==> src/rtl/hazard_control_unit.sv <==
// Hazard controller for the 5-stage core: operand forwarding, load-use bubble, branch flush, memory-wait hold.
// Optional performance counters are built when HCU_PERF_CNT_EN is defined.
module hazard_control_unit #(
    parameter int REG_W = 4,
    parameter int CNT_W = 16
) (
    input  logic             clk,
    input  logic             rst_n,
    input  logic [REG_W-1:0] id_rn,
    input  logic [REG_W-1:0] id_rm,
    input  logic [REG_W-1:0] id_rd,
    input  logic             id_use_rn,
    input  logic             id_use_rm,
    input  logic             id_use_rd,
    input  logic [REG_W-1:0] ex_rd,
    input  logic [REG_W-1:0] mem_rd,
    input  logic [REG_W-1:0] wb_rd,
    input  logic             ex_wr,
    input  logic             mem_wr,
    input  logic             wb_wr,
    input  logic             ex_is_load,
    input  logic             branch_taken,
    input  logic             mem_wait,
    output logic [1:0]       fwd_a,
    output logic [1:0]       fwd_b,
    output logic [1:0]       fwd_c,
    output logic             cu_mux_select,
    output logic             pc_enable,
    output logic             if_id_enable,
    output logic             if_id_flush,
    output logic             pipe_hold
`ifdef HCU_PERF_CNT_EN
    ,
    output logic [CNT_W-1:0] stall_count,
    output logic [CNT_W-1:0] flush_count
`endif
);

    localparam logic [REG_W-1:0] PC_IDX = REG_W'(15);

    typedef enum logic [1:0] {
        RUN       = 2'd0,
        LU_BUBBLE = 2'd1,
        HOLD      = 2'd2
    } state_t;

    state_t state;
    state_t saved;
    state_t eff;

    logic [1:0] fa, fb, fc;
    logic [2:0] src_hit;
    logic       lu_hazard;
    logic       mux, pc, ifid, flush, hold, bubble;

    // Youngest producer wins; the PC is read directly and never forwarded.
    function automatic logic [1:0] fwd_sel(
        input logic             use_src,
        input logic [REG_W-1:0] src,
        input logic [REG_W-1:0] e_rd,
        input logic             e_wr,
        input logic [REG_W-1:0] m_rd,
        input logic             m_wr,
        input logic [REG_W-1:0] w_rd,
        input logic             w_wr
    );
        logic [1:0] sel;
        sel = 2'b00;
        if (use_src && src != PC_IDX) begin
            if (e_wr && src == e_rd)      sel = 2'b01;
            else if (m_wr && src == m_rd) sel = 2'b10;
            else if (w_wr && src == w_rd) sel = 2'b11;
        end
        return sel;
    endfunction

    assign fa = fwd_sel(id_use_rn, id_rn, ex_rd, ex_wr, mem_rd, mem_wr, wb_rd, wb_wr);
    assign fb = fwd_sel(id_use_rm, id_rm, ex_rd, ex_wr, mem_rd, mem_wr, wb_rd, wb_wr);
    assign fc = fwd_sel(id_use_rd, id_rd, ex_rd, ex_wr, mem_rd, mem_wr, wb_rd, wb_wr);

    assign src_hit[0] = id_use_rn && id_rn == ex_rd && id_rn != PC_IDX;
    assign src_hit[1] = id_use_rm && id_rm == ex_rd && id_rm != PC_IDX;
    assign src_hit[2] = id_use_rd && id_rd == ex_rd && id_rd != PC_IDX;
    assign lu_hazard  = ex_is_load && ex_wr && (|src_hit);

    // Once mem_wait drops, behave exactly as the state that was interrupted.
    assign eff = (state == HOLD) ? saved : state;

    always_comb begin
        mux    = 1'b1;
        pc     = 1'b1;
        ifid   = 1'b1;
        flush  = 1'b0;
        hold   = 1'b0;
        bubble = 1'b0;
        if (mem_wait) begin
            hold = 1'b1;
            pc   = 1'b0;
            ifid = 1'b0;
        end else if (branch_taken) begin
            flush = 1'b1;
            mux   = 1'b0;
        end else if (eff == RUN && lu_hazard) begin
            mux    = 1'b0;
            pc     = 1'b0;
            ifid   = 1'b0;
            bubble = 1'b1;
        end
    end

    // Reset forces the pass-through values straight away, independent of the clock.
    assign fwd_a         = rst_n ? fa : 2'b00;
    assign fwd_b         = rst_n ? fb : 2'b00;
    assign fwd_c         = rst_n ? fc : 2'b00;
    assign cu_mux_select = !rst_n || mux;
    assign pc_enable     = !rst_n || pc;
    assign if_id_enable  = !rst_n || ifid;
    assign if_id_flush   = rst_n && flush;
    assign pipe_hold     = rst_n && hold;

    always_ff @(posedge clk or negedge rst_n) begin
        if (!rst_n) begin
            state <= RUN;
            saved <= RUN;
        end else if (mem_wait) begin
            state <= HOLD;
            saved <= eff;
        end else begin
            saved <= RUN;
            state <= bubble ? LU_BUBBLE : RUN;
        end
    end

`ifdef HCU_PERF_CNT_EN
    always_ff @(posedge clk or negedge rst_n) begin
        if (!rst_n) begin
            stall_count <= '0;
            flush_count <= '0;
        end else begin
            if (bubble && stall_count != {CNT_W{1'b1}})
                stall_count <= stall_count + CNT_W'(1);
            if (!mem_wait && branch_taken && flush_count != {CNT_W{1'b1}})
                flush_count <= flush_count + CNT_W'(1);
        end
    end
`endif

endmodule

==> config.mk <==
export PLATFORM = asap7
export DESIGN_NAME = hazard_control_unit
export DESIGN_NICKNAME = d
export VERILOG_FILES = /design/src/rtl/hazard_control_unit.sv
export SDC_FILE = /design/constraint.sdc
export NUM_CORES = 1
export LEC_CHECK = 0
export BUFFER_PORTS_ARGS = -buffer_cell BUFx2_ASAP7_75t_R
export CORE_ASPECT_RATIO = 0.9
export CORE_MARGIN = 1
export CORE_UTILIZATION = 53
export CORNER = BC
export DETAILED_ROUTE_END_ITERATION = 10
export GPL_TIMING_DRIVEN = 1
export MAX_ROUTING_LAYER = M5
export PLACE_DENSITY = 0.87
export SLEW_MARGIN = 20
export SYNTH_ARGS = -nofsm -noshare
export SYNTH_HDL_FRONTEND = slang
export SYNTH_SLANG_ARGS = --single-unit
==> constraint.sdc <==
# times in ps, capacitances in fF
create_clock -name clk -period 380 [get_ports clk]
set_clock_uncertainty 20 [all_clocks]
set_input_delay 76 -clock clk [delete_from_list [all_inputs] [get_ports clk]]
set_output_delay 76 -clock clk [all_outputs]
set_load 10 [all_outputs]
== After elaboration in Yosys (flattened, before gate mapping) ==
Index checks and enable logic that the tools add are counted.
Word-level totals
  output and inout bits: 11
  RAM bits: 0
  bits in latches: 0
  ROM bits: 0
  bits in registers: 4
  input port bits: 35
  memories kept: 0
Operators by class
  magnitude comparators: 0
  reductions and logical operators: 28
  multiplexer cells: 30
  bitwise logic cells: 0
  $add $sub $neg: 0
  divide/modulo/power cells: 0
  shifts and indexed selects: 0
  equal/unequal tests: 13
  multipliers: 0
Operators by type and width (number)
  equality test 4 bit: 9
  2-to-1 mux 2 bit: 18
  logical AND 1 bit: 23
  2-to-1 mux 1 bit: 12
  inequality test 4 bit (second input constant): 3
  OR reduction 3 bit: 1
  equality test 2 bit (second input constant): 1
  logical NOT 2 bit: 1
  logical OR 1 bit: 2
  logical NOT 1 bit: 1

== Depth between registers and ports, before layout ==
Gate-level depths: netlist (run 1).
  depth in word-level cells: 11
  gate-level depth with buffers: 5
  mapped depth without buffers: 4

== Worst setup path before layout (run 1) ==
OpenSTA, ideal clock, no wires.
  path kind: in2out
  start: input ex_rd[2]
  end: output pc_enable
  required time: 284.0 ps
  data arrival time: 213.3 ps
  buffers on the path: 1
  stages on the path: 5
  setup slack: 70.7 ps
  cell sequence: XNOR2x2 > AND4x2 > AO22x1 > AOI21x1 > BUFx2
Between the ends
  cells in the longest elaborated chain, start to end: 10
  elaborated cells between the ends (all ways): 16
Ends and longest elaborated chain
  start: declaration: RTL line 15  | input logic [REG_W-1:0] ex_rd,
  equality test 4 bit, on equally long branches: RTL line 81, 82, 83
  logical AND 1 bit, on equally long branches (2 in series): RTL line 81, 82, 83
  OR reduction 3 bit *: RTL line 84  | assign lu_hazard = ex_is_load && ex_wr && (|src_hit);
  logical AND 1 bit *: RTL line 84
  logical AND 1 bit *: RTL line 103  | end else if (eff == RUN && lu_hazard) begin
  2-to-1 mux 1 bit * (3 in series)
  logical OR 1 bit *
  end: declaration: RTL line 28  | output logic pc_enable,
Every way passes the cells marked *; elsewhere a longest branch is shown, timed or not.

== Final worst setup path (run 1) ==
  start: input id_rn[3]
  end: output fwd_a[0]
Between the ends
  cells in the longest elaborated chain, start to end: 7
  elaborated cells between the ends (all ways): 13
Ends and longest elaborated chain
  start: declaration: RTL line 9  | input logic [REG_W-1:0] id_rn,
  equality test 4 bit: RTL line 72  | else if (w_wr && src == w_rd) sel = 2'b11;
  logical AND 1 bit: RTL line 72
  2-to-1 mux 2 bit: RTL line 72
  2-to-1 mux 2 bit: RTL line 71  | else if (m_wr && src == m_rd) sel = 2'b10;
  2-to-1 mux 2 bit: RTL line 70  | if (e_wr && src == e_rd) sel = 2'b01;
  2-to-1 mux 2 bit *: RTL line 69  | if (use_src && src != PC_IDX) begin
  2-to-1 mux 2 bit *: RTL line 112  | assign fwd_a = rst_n ? fa : 2'b00;
  end: declaration: RTL line 24  | output logic [1:0] fwd_a,
Marked as above.

==> key figures, run 1 <==
Timing
  • Final setup vio count: 0
  • Slew HR: between 80% and 90%
  • Slew Viols, Final: 0
  • Final Hold Fails: 0
  • Setup TNS: 0 ps
  • Final Critical Period: 311 ps
  • Fin crit share: 81.8%
  • Hold slack final: around 23 ps
  • RSZ-0062 raised after global routing: false
  • Worst-Margin Slew: just over 40 ps
  • Fmax: between 3000 and 4000 MHz

Clocking
  • Hold-fix buffers, CTS: 0
  • Worst-path clk slew: between 6 and 7 ps
  • Post CTS Setup Buffer Count: 0
  • TritonCTS clock tree: done
  • PostCTS Resize Cnt: 0
  • Clock buffer count from CTS: 3
  • Root buf cell: BUFx2
  • Clock tree buffer depth: 2
  • H-tree levels: 1
  • Clock Sinks: 4
  • Clock latency on the worst-skew pair: 25 ps

Floorplanning
  • # IOs: 46
  • Die footprint: 49.6 µm²
  • Placeable core area: roughly 24 µm²
  • Die width: 7.31 µm
  • Initial Util: between 50% and 60%
  • Die Span Y: between 6 and 7 µm
  • Rows: 17

Critical path
  • CP Max Fanout: 4
  • CP Capture Type: output port
  • Nature of the critical path startpoint: input port
  • Crit path launch: id_rn[3]
  • FF-to-FF Start: state[0]
  • Setup CP Type: in -> out
  • Critical path arrival: 215 ps
  • FF-to-FF setup slack: around 240 ps
  • CP required: around 280 ps

Power
  • Tot Pwr: approximately 87 µW
  • Peak VDD IR: approximately 1.9 mV
  • Leakage: approximately 12 nW
  • Pwr Density: 4840 mW/mm²

Global routing
  • Congestion Overflow GR: 0
  • First-pass GRT wire length: approximately 520 µm
  • Global-route usage over all layers: between 10% and 20%
  • Number of global-route vias before repair: roughly 1200
  • Largest net degree at the start of global routing: 16

Yosys
  • Distinct cells, synth: 26
  • Cells after Synth: roughly 100
  • Sequential area share after synthesis: between 10 and 15%
  • Synth Cell Area: about 13 µm²
  • Leading area contributor after synthesis: XNOR2x2
  • Synth Register Bits: 4
  • Top post-synthesis cells by area: XNOR2x2 (25%), XOR2x2 (14%), DFFASRHQNx1 (11%), AND4x1 (4.5%), AND3x1 (3.9%)
  • Most frequent cells after synthesis: XNOR2x2 (21), XOR2x2 (12)
  • Synth top area share: between 20% and 30%
  • Most common cell in the netlist: XNOR2x2
  • Synth warnings: 1
  • Dominant synthesized flop cell: DFFASRHQNx1
  • Async S/R FF share, synth: 100%
  • Syn Area/Cell: 0.133 µm²

Drt
  • M3 WL: between 150 and 200 µm
  • DR WL M4: about 26 µm
  • Routed WL: 321 µm
  • Wire length on M2: between 100 and 150 µm
  • Vias per cell: approximately 6.3
  • Routed via count: 1165
  • Drt drc: 0
  • DR pass1 iterations: 2
  • ANT nets after route: 0
  • Per-cell routed wire length: about 1.7 µm
  • Initial DRC count: 1

Layout
  • Post-Layout Cell Count: 184
  • Util after Layout: between 70% and 80%
  • Share of layout cells above drive strength 1: 60.7%
  • Post-layout net count: between 150 and 200
  • Area growth syn-to-layout: 33.2%
  • # diodes: 0

Status
  • Status: completed

Hold path
  • Worst hold path class: reg -> reg
  • Hold_sp: state[1]

Placed design
  • Placed cells: ~180
  • Global placement routability congestion: about 0.53
  • Dpl hpwl: between 200 and 300 µm
  • Buffers on Ports: between 40 and 50

Job
  • Max Cap Violations: 0
[worst max-delay path, stage by stage]
cell and delay (ps):
BUFx2 17, XOR2x2 22, OR5x1 37, AO32x1 22
AND3x1 13, BUFx2 25
[metrics by stage]
| step | setup slack, ps | area (µm²) |
|---|---|---|
| final | 69.2 | 17.9 |
| after floorplan | 70.7 | 13.6 |
| after global placement | 70.8 | 17.7 |
| after detailed placement | 70.3 | 17.7 |
| after CTS | 70.2 | 17.9 |
| after global routing | 66.7 | 17.9 |
[state kept, by name, summed over array words and instances (netlist names)]
name,cells
state,2
saved,2
[power by group]
part	internal, mW	leakage (nW)	switching (mW)	total [mW]
clock	0.0104	0.130	0.00588	0.0162
combinational	0.0325	11.5	0.0279	0.0604
sequential	0.00996	0.417	0.000240	0.0102
[cell usage in the layout (no fill, tap or decap)]
cell type     n
AND2x2        3
AND3x1        6
AND4x1        6
AND4x2        4
AND5x1        2
AO21x1        2
AO222x2       1
AO22x1        3
AO32x1        2
AOI211x1      1
AOI21x1       1
AOI221x1      1
BUFx2        48
DFFASRHQNx1   4
INVx1         6
NAND2x1       6
NAND3x1       2
NOR2x1        4
OA211x2       1
OA21x2        1
OAI21x1       3
OR5x1         3
TIEHIx1       4
XNOR2x1       3
XNOR2x2      21
XOR2x2       12
[cell type report]
class                           instances  area (µm²)
Fill cell                             130        6.09
Sequential cell                         4        1.52
Clock buffer                            3       0.219
Tap cell                               34       0.991
Inverter                                6       0.262
Timing Repair Buffer                   45        3.28
Multi-Input combinational cell         88        11.5
Tie cell                                4       0.175
[cells by family (layout without fill, tap and decap cells)]
logic type                after synthesis  count (layout)  share of synthesized area, %
buffers and inverters                   8              54                          3.03
AOI/OAI and AO/OA                      16              16                          15.2
and+or+nand+nor                        36              36                          27.1
xor gates and xnor gates               36              36                          43.2
other                                   1               4                         0.325
DFF                                     4               4                          11.3
[path summary, 6_finish.rpt]
check                      endpoint  cells past startpoint
max                        fwd_a[0]                      6
min                        saved[1]                      1
min in group asynchronous  saved[1]                      1
max in group asynchronous  state[1]                      1
min reg2reg                saved[1]                      1
max reg2reg                state[0]                      3
[per-layer routing]
| metal | track usage, % | part of all wire [%] | up-vias |
|---|---|---|---|
| M1 | - | - | 456 |
| M3 | 18.9 | 51 | 76 |
| M6 | - | 0 | 0 |
| M5 | 3.01 | 5.3 | 0 |
| M2 | 16.5 | 35 | 611 |
| M4 | 2.01 | 8.1 | 22 |
| M7 | - | 0 | - |
Power figures use the tool's default switching activity.
==> run 2: changes to the inputs <==
Settings changed: ABC_AREA set to 1, CORE_UTILIZATION 53 to 45, PLACE_DENSITY 0.87 to 0.78.
Clock period 380 ps to 260 ps, I/O delays scaled along.
==> run 2 against run 1 <==
Register-to-register slack lost 150 ps. First-iteration DRC count increased to 8.0 times the previous value. Power is 62% higher. Die area is 17% higher. Sequential power up 46%. Wire length decreased by 3.4%. Non-clock buffer count increased by 15. Via count increased by 1.7%. Critical path depth grew 3. Critical endpoint is now if_id_enable. Highest routed layer unchanged.
==> key figures, run 2 <==
Clocking
  • Clock buffer count from CTS: 3 (unchanged)
  • Clock latency on the worst-skew pair: 25 ps (about the same)
  • TritonCTS clock tree: done
  • Clock tree buffer depth: 2 (unchanged)
  • H-tree levels: 1 (unchanged)
  • Worst-path clk slew: 7 ps (about the same)
  • Root buf cell: BUFx2
  • Clock Sinks: 4 (unchanged)

Critical path
  • Crit-path slowest cell: XOR2x2
  • Crit-path most repeated cell: OAI21x1
  • Nature of the critical path startpoint: input port
  • CP required: 188 ps (-96 ps)
  • CP Capture Type: output port
  • CP Max Fanout: 4 (unchanged)
  • Setup CP Type: in -> out
  • R2R cell count: 7 (+4)
  • FF-to-FF setup slack: 89 ps (-148 ps)
  • Critical path arrival: 185 ps (-30 ps)
  • Critical-path cell list: BUFx2 -> XOR2x2 -> NOR2x2 -> NAND3x1 -> NAND2x1 -> OAI21x1 -> OAI21x1 -> NAND2x2 -> BUFx6f
  • FF-to-FF Start: state[0]
  • Max stage delay on crit path: 27 ps (-10 ps)
  • Crit path max-delay family: simple AND/OR/NAND/NOR gates
  • Setup crit end: if_id_enable
  • Crit path launch: id_rn[0]
  • R2r endpoint: state[0]
  • Crit path depth: 9 (+3)
  • Buf/Inv on CP: 2 (unchanged)

Floorplanning
  • Placeable core area: 30.2 µm² (+26%)
  • Die width: 7.93 µm (+8.4%)
  • Initial Util: 47.2% (-8.9 points)
  • Die Span Y: 7.34 µm (+8.2%)
  • # IOs: 46 (unchanged)
  • Die footprint: 58.2 µm² (+17%)
  • Rows: 19 (+2)

Placed design
  • Buffers on Ports: 45 (unchanged)
  • Global placement routability congestion: 0.520 (-1.1%)
  • Area after DPL: 19.8 µm² (+11%)
  • Setup WS pre-CTS: -4.52 ps (-74.9 ps)
  • Dpl hpwl: 284 µm (-3.1%)

Global routing
  • Number of global-route vias before repair: 1262 (+4.4%)
  • Global-route usage over all layers: 9.56% (-1.4 points)
  • Largest net degree at the start of global routing: 11 (-5)
  • First-pass GRT wire length: 533 µm (+1.9%)
  • Congestion Overflow GR: 0 (unchanged)

Timing
  • Worst-Margin Slew: 39.3 ps (-1.60 ps)
  • Fin crit share: between 90% and 100%
  • Post-route setup slack: 3.02 ps (-66.2 ps)
  • Final Hold Fails: 0 (unchanged)
  • Final Critical Period: 257 ps
  • Fmax: slightly below 4000 MHz
  • Final setup vio count: 0 (unchanged)
  • Slew Viols, Final: 0 (unchanged)
  • Hold slack final: 8.29 ps (-14.6 ps)
  • Setup TNS: 0 ps (unchanged)
  • Slew HR: 87.7% (+0.50 points)

Hold path
  • Worst hold path class: in -> async

Layout
  • Fillers: 165 (+27%)
  • # diodes: 0 (unchanged)
  • Regs by FF count: saved (2), state (2)
  • Final instance area: 20.8 µm² (+16%)
  • Share of layout cells above drive strength 1: 63.7% (+3.0 points)
  • Area growth syn-to-layout: 46.4%
  • Area of all sequential standard cells: 1.52 µm² (unchanged)
  • Commonest non-fill, non-tap cell in the layout: BUFx2
  • Most frequent cells in the layout: BUFx2 (32), BUFx3 (23), XOR2x2 (20)
  • Multi-input logic area: 12.1 µm² (+5.5%)
  • Util after Layout: 69.0% (-5.6 points)
  • Post-layout net count: 216 (+16%)

Yosys
  • Cells after Synth: 115 (+14%)
  • Sequential area share after synthesis: 10.6% (-0.61 points)
  • Most common cell in the netlist: XOR2x2
  • Async S/R FF share, synth: 100% (unchanged)
  • Synth warnings: 1 (unchanged)
  • Synth Cell Area: 14.2 µm² (+5.7%)
  • Dominant synthesized flop cell: DFFASRHQNx1
  • Distinct cells, synth: 22 (-15%)
  • Most frequent cells after synthesis: XOR2x2 (20), INVx1 (12), NAND2x1 (12), XNOR2x2 (12), AND2x2 (11)
  • Top post-synthesis cells by area: XOR2x2 (23%), XNOR2x2 (14%), DFFASRHQNx1 (11%), AOI21x1 (7.4%), NAND2x1 (7.4%)
  • Synth top area share: 22.5% (-2.5 points)
  • Leading area contributor after synthesis: XOR2x2
  • Syn Area/Cell: 0.124 µm² (-7.1%)
  • Synth Register Bits: 4 (unchanged)

Power
  • Sw frac: 38.8% (-0.42 points)
  • Peak VDD IR: 4.06 mV (+110%)
  • Pwr Density: 6760 mW/mm² (+40%)
  • Internal power: 86.3 µW (+63%)
  • Leakage: 15.0 nW (+25%)
  • Switching power: 54.6 µW (+61%)
  • Power share of the clock group: 17.1% (-1.6 points)
  • Sequential power share: 10.6% (-1.1 points)
  • Gate power share: 72.4% (+2.9 points)

Drt
  • Initial DRC count: 8 (+7)
  • Per-cell routed wire length: 1.43 µm (-18%)
  • Routed WL: 310 µm (-3.4%)
  • Vias per cell: 5.46 (-14%)
  • ANT nets after route: 0 (unchanged)
  • Routed via count: 1185 (+1.7%)
  • Drt drc: 0 (unchanged)
  • DR pass1 iterations: 2 (unchanged)

Status
  • Status: completed

Job
  • Max Cap Violations: 0 (unchanged)
[run 2: cell count changes after synthesis, sizes merged, moves of 2 or more]
| cell | change |
|---|---|
| AO32 | -2 |
| OR2 | +2 |
| INV | +6 |
| NOR2 | +5 |
| AND4 | -10 |
| AND3 | -5 |
| AO22 | -3 |
| AND2 | +8 |
| XOR2 | +8 |
| AOI21 | +8 |
| NAND2 | +7 |
| XNOR2 | -8 |
[run 2: cell families (layout without fill, tap and decap cells)]
logic type                count (synthesis)  after routing  share of synthesized area [%]
and+or+nand+nor                          45             45                           31.6
AOI/OAI and AO/OA                        15             15                           11.8
other                                     1              4                          0.307
DFF                                       4              4                           10.6
buffers and inverters                    14             75                           4.71
xor gates and xnor gates                 36             36                           40.9
[run 2: layout make-up]
type | instances | area share, %
tap | 38 | 5.31
timing repair buffer | 60 | 24.8
multi-input combinational | 96 | 58.2
tie | 4 | 0.839
inverter | 12 | 2.52
clock buffer | 3 | 1.05
sequential | 4 | 7.27
[run 2: timing repair]
item                                    CTS  global route
endpoints found under the setup margin    4             8
pin swaps                                 0            19
resized for setup                         4            26
setup buffers                             0             2
hold buffers                              0             0
[run 2: power by group through the flow]
stage,Clock (mW),Sequential (mW),Combinational (mW)
after floorplan,0,0.0151,0.0646
after global placement,0,0.0151,0.0952
after detailed placement,0,0.0151,0.0961
after CTS,0.0243,0.0149,0.0967
after global routing,0.0260,0.0149,0.106
final,0.0240,0.0149,0.102
[run 2: through the flow]
stage | std cells | total power, mW
global placement | 212 | 0.110
detailed placement | 212 | 0.111
finish | 217 | 0.141
CTS | 215 | 0.136
floorplan | 118 | 0.0797
global route | 217 | 0.147
[run 2: layer usage]
| layer | wire, µm | track usage [%] | vias up |
|---|---|---|---|
| M1 | - | - | 483 |
| M2 | 105 | 14.8 | 607 |
| M3 | 160 | 15.6 | 61 |
| M4 | 16 | 1.26 | 34 |
| M5 | 27 | 3.97 | 0 |
| M6 | 0 | - | 0 |
| M7 | 0 | - | - |
[run 2: worst min path at each step]
stage / end / slack, ps
detailed placement: saved[1] / 32
global placement: saved[1] / 31
CTS: saved[1] / 9
global route: saved[1] / 8
finish: saved[1] / 8
floorplan: saved[0] / 15
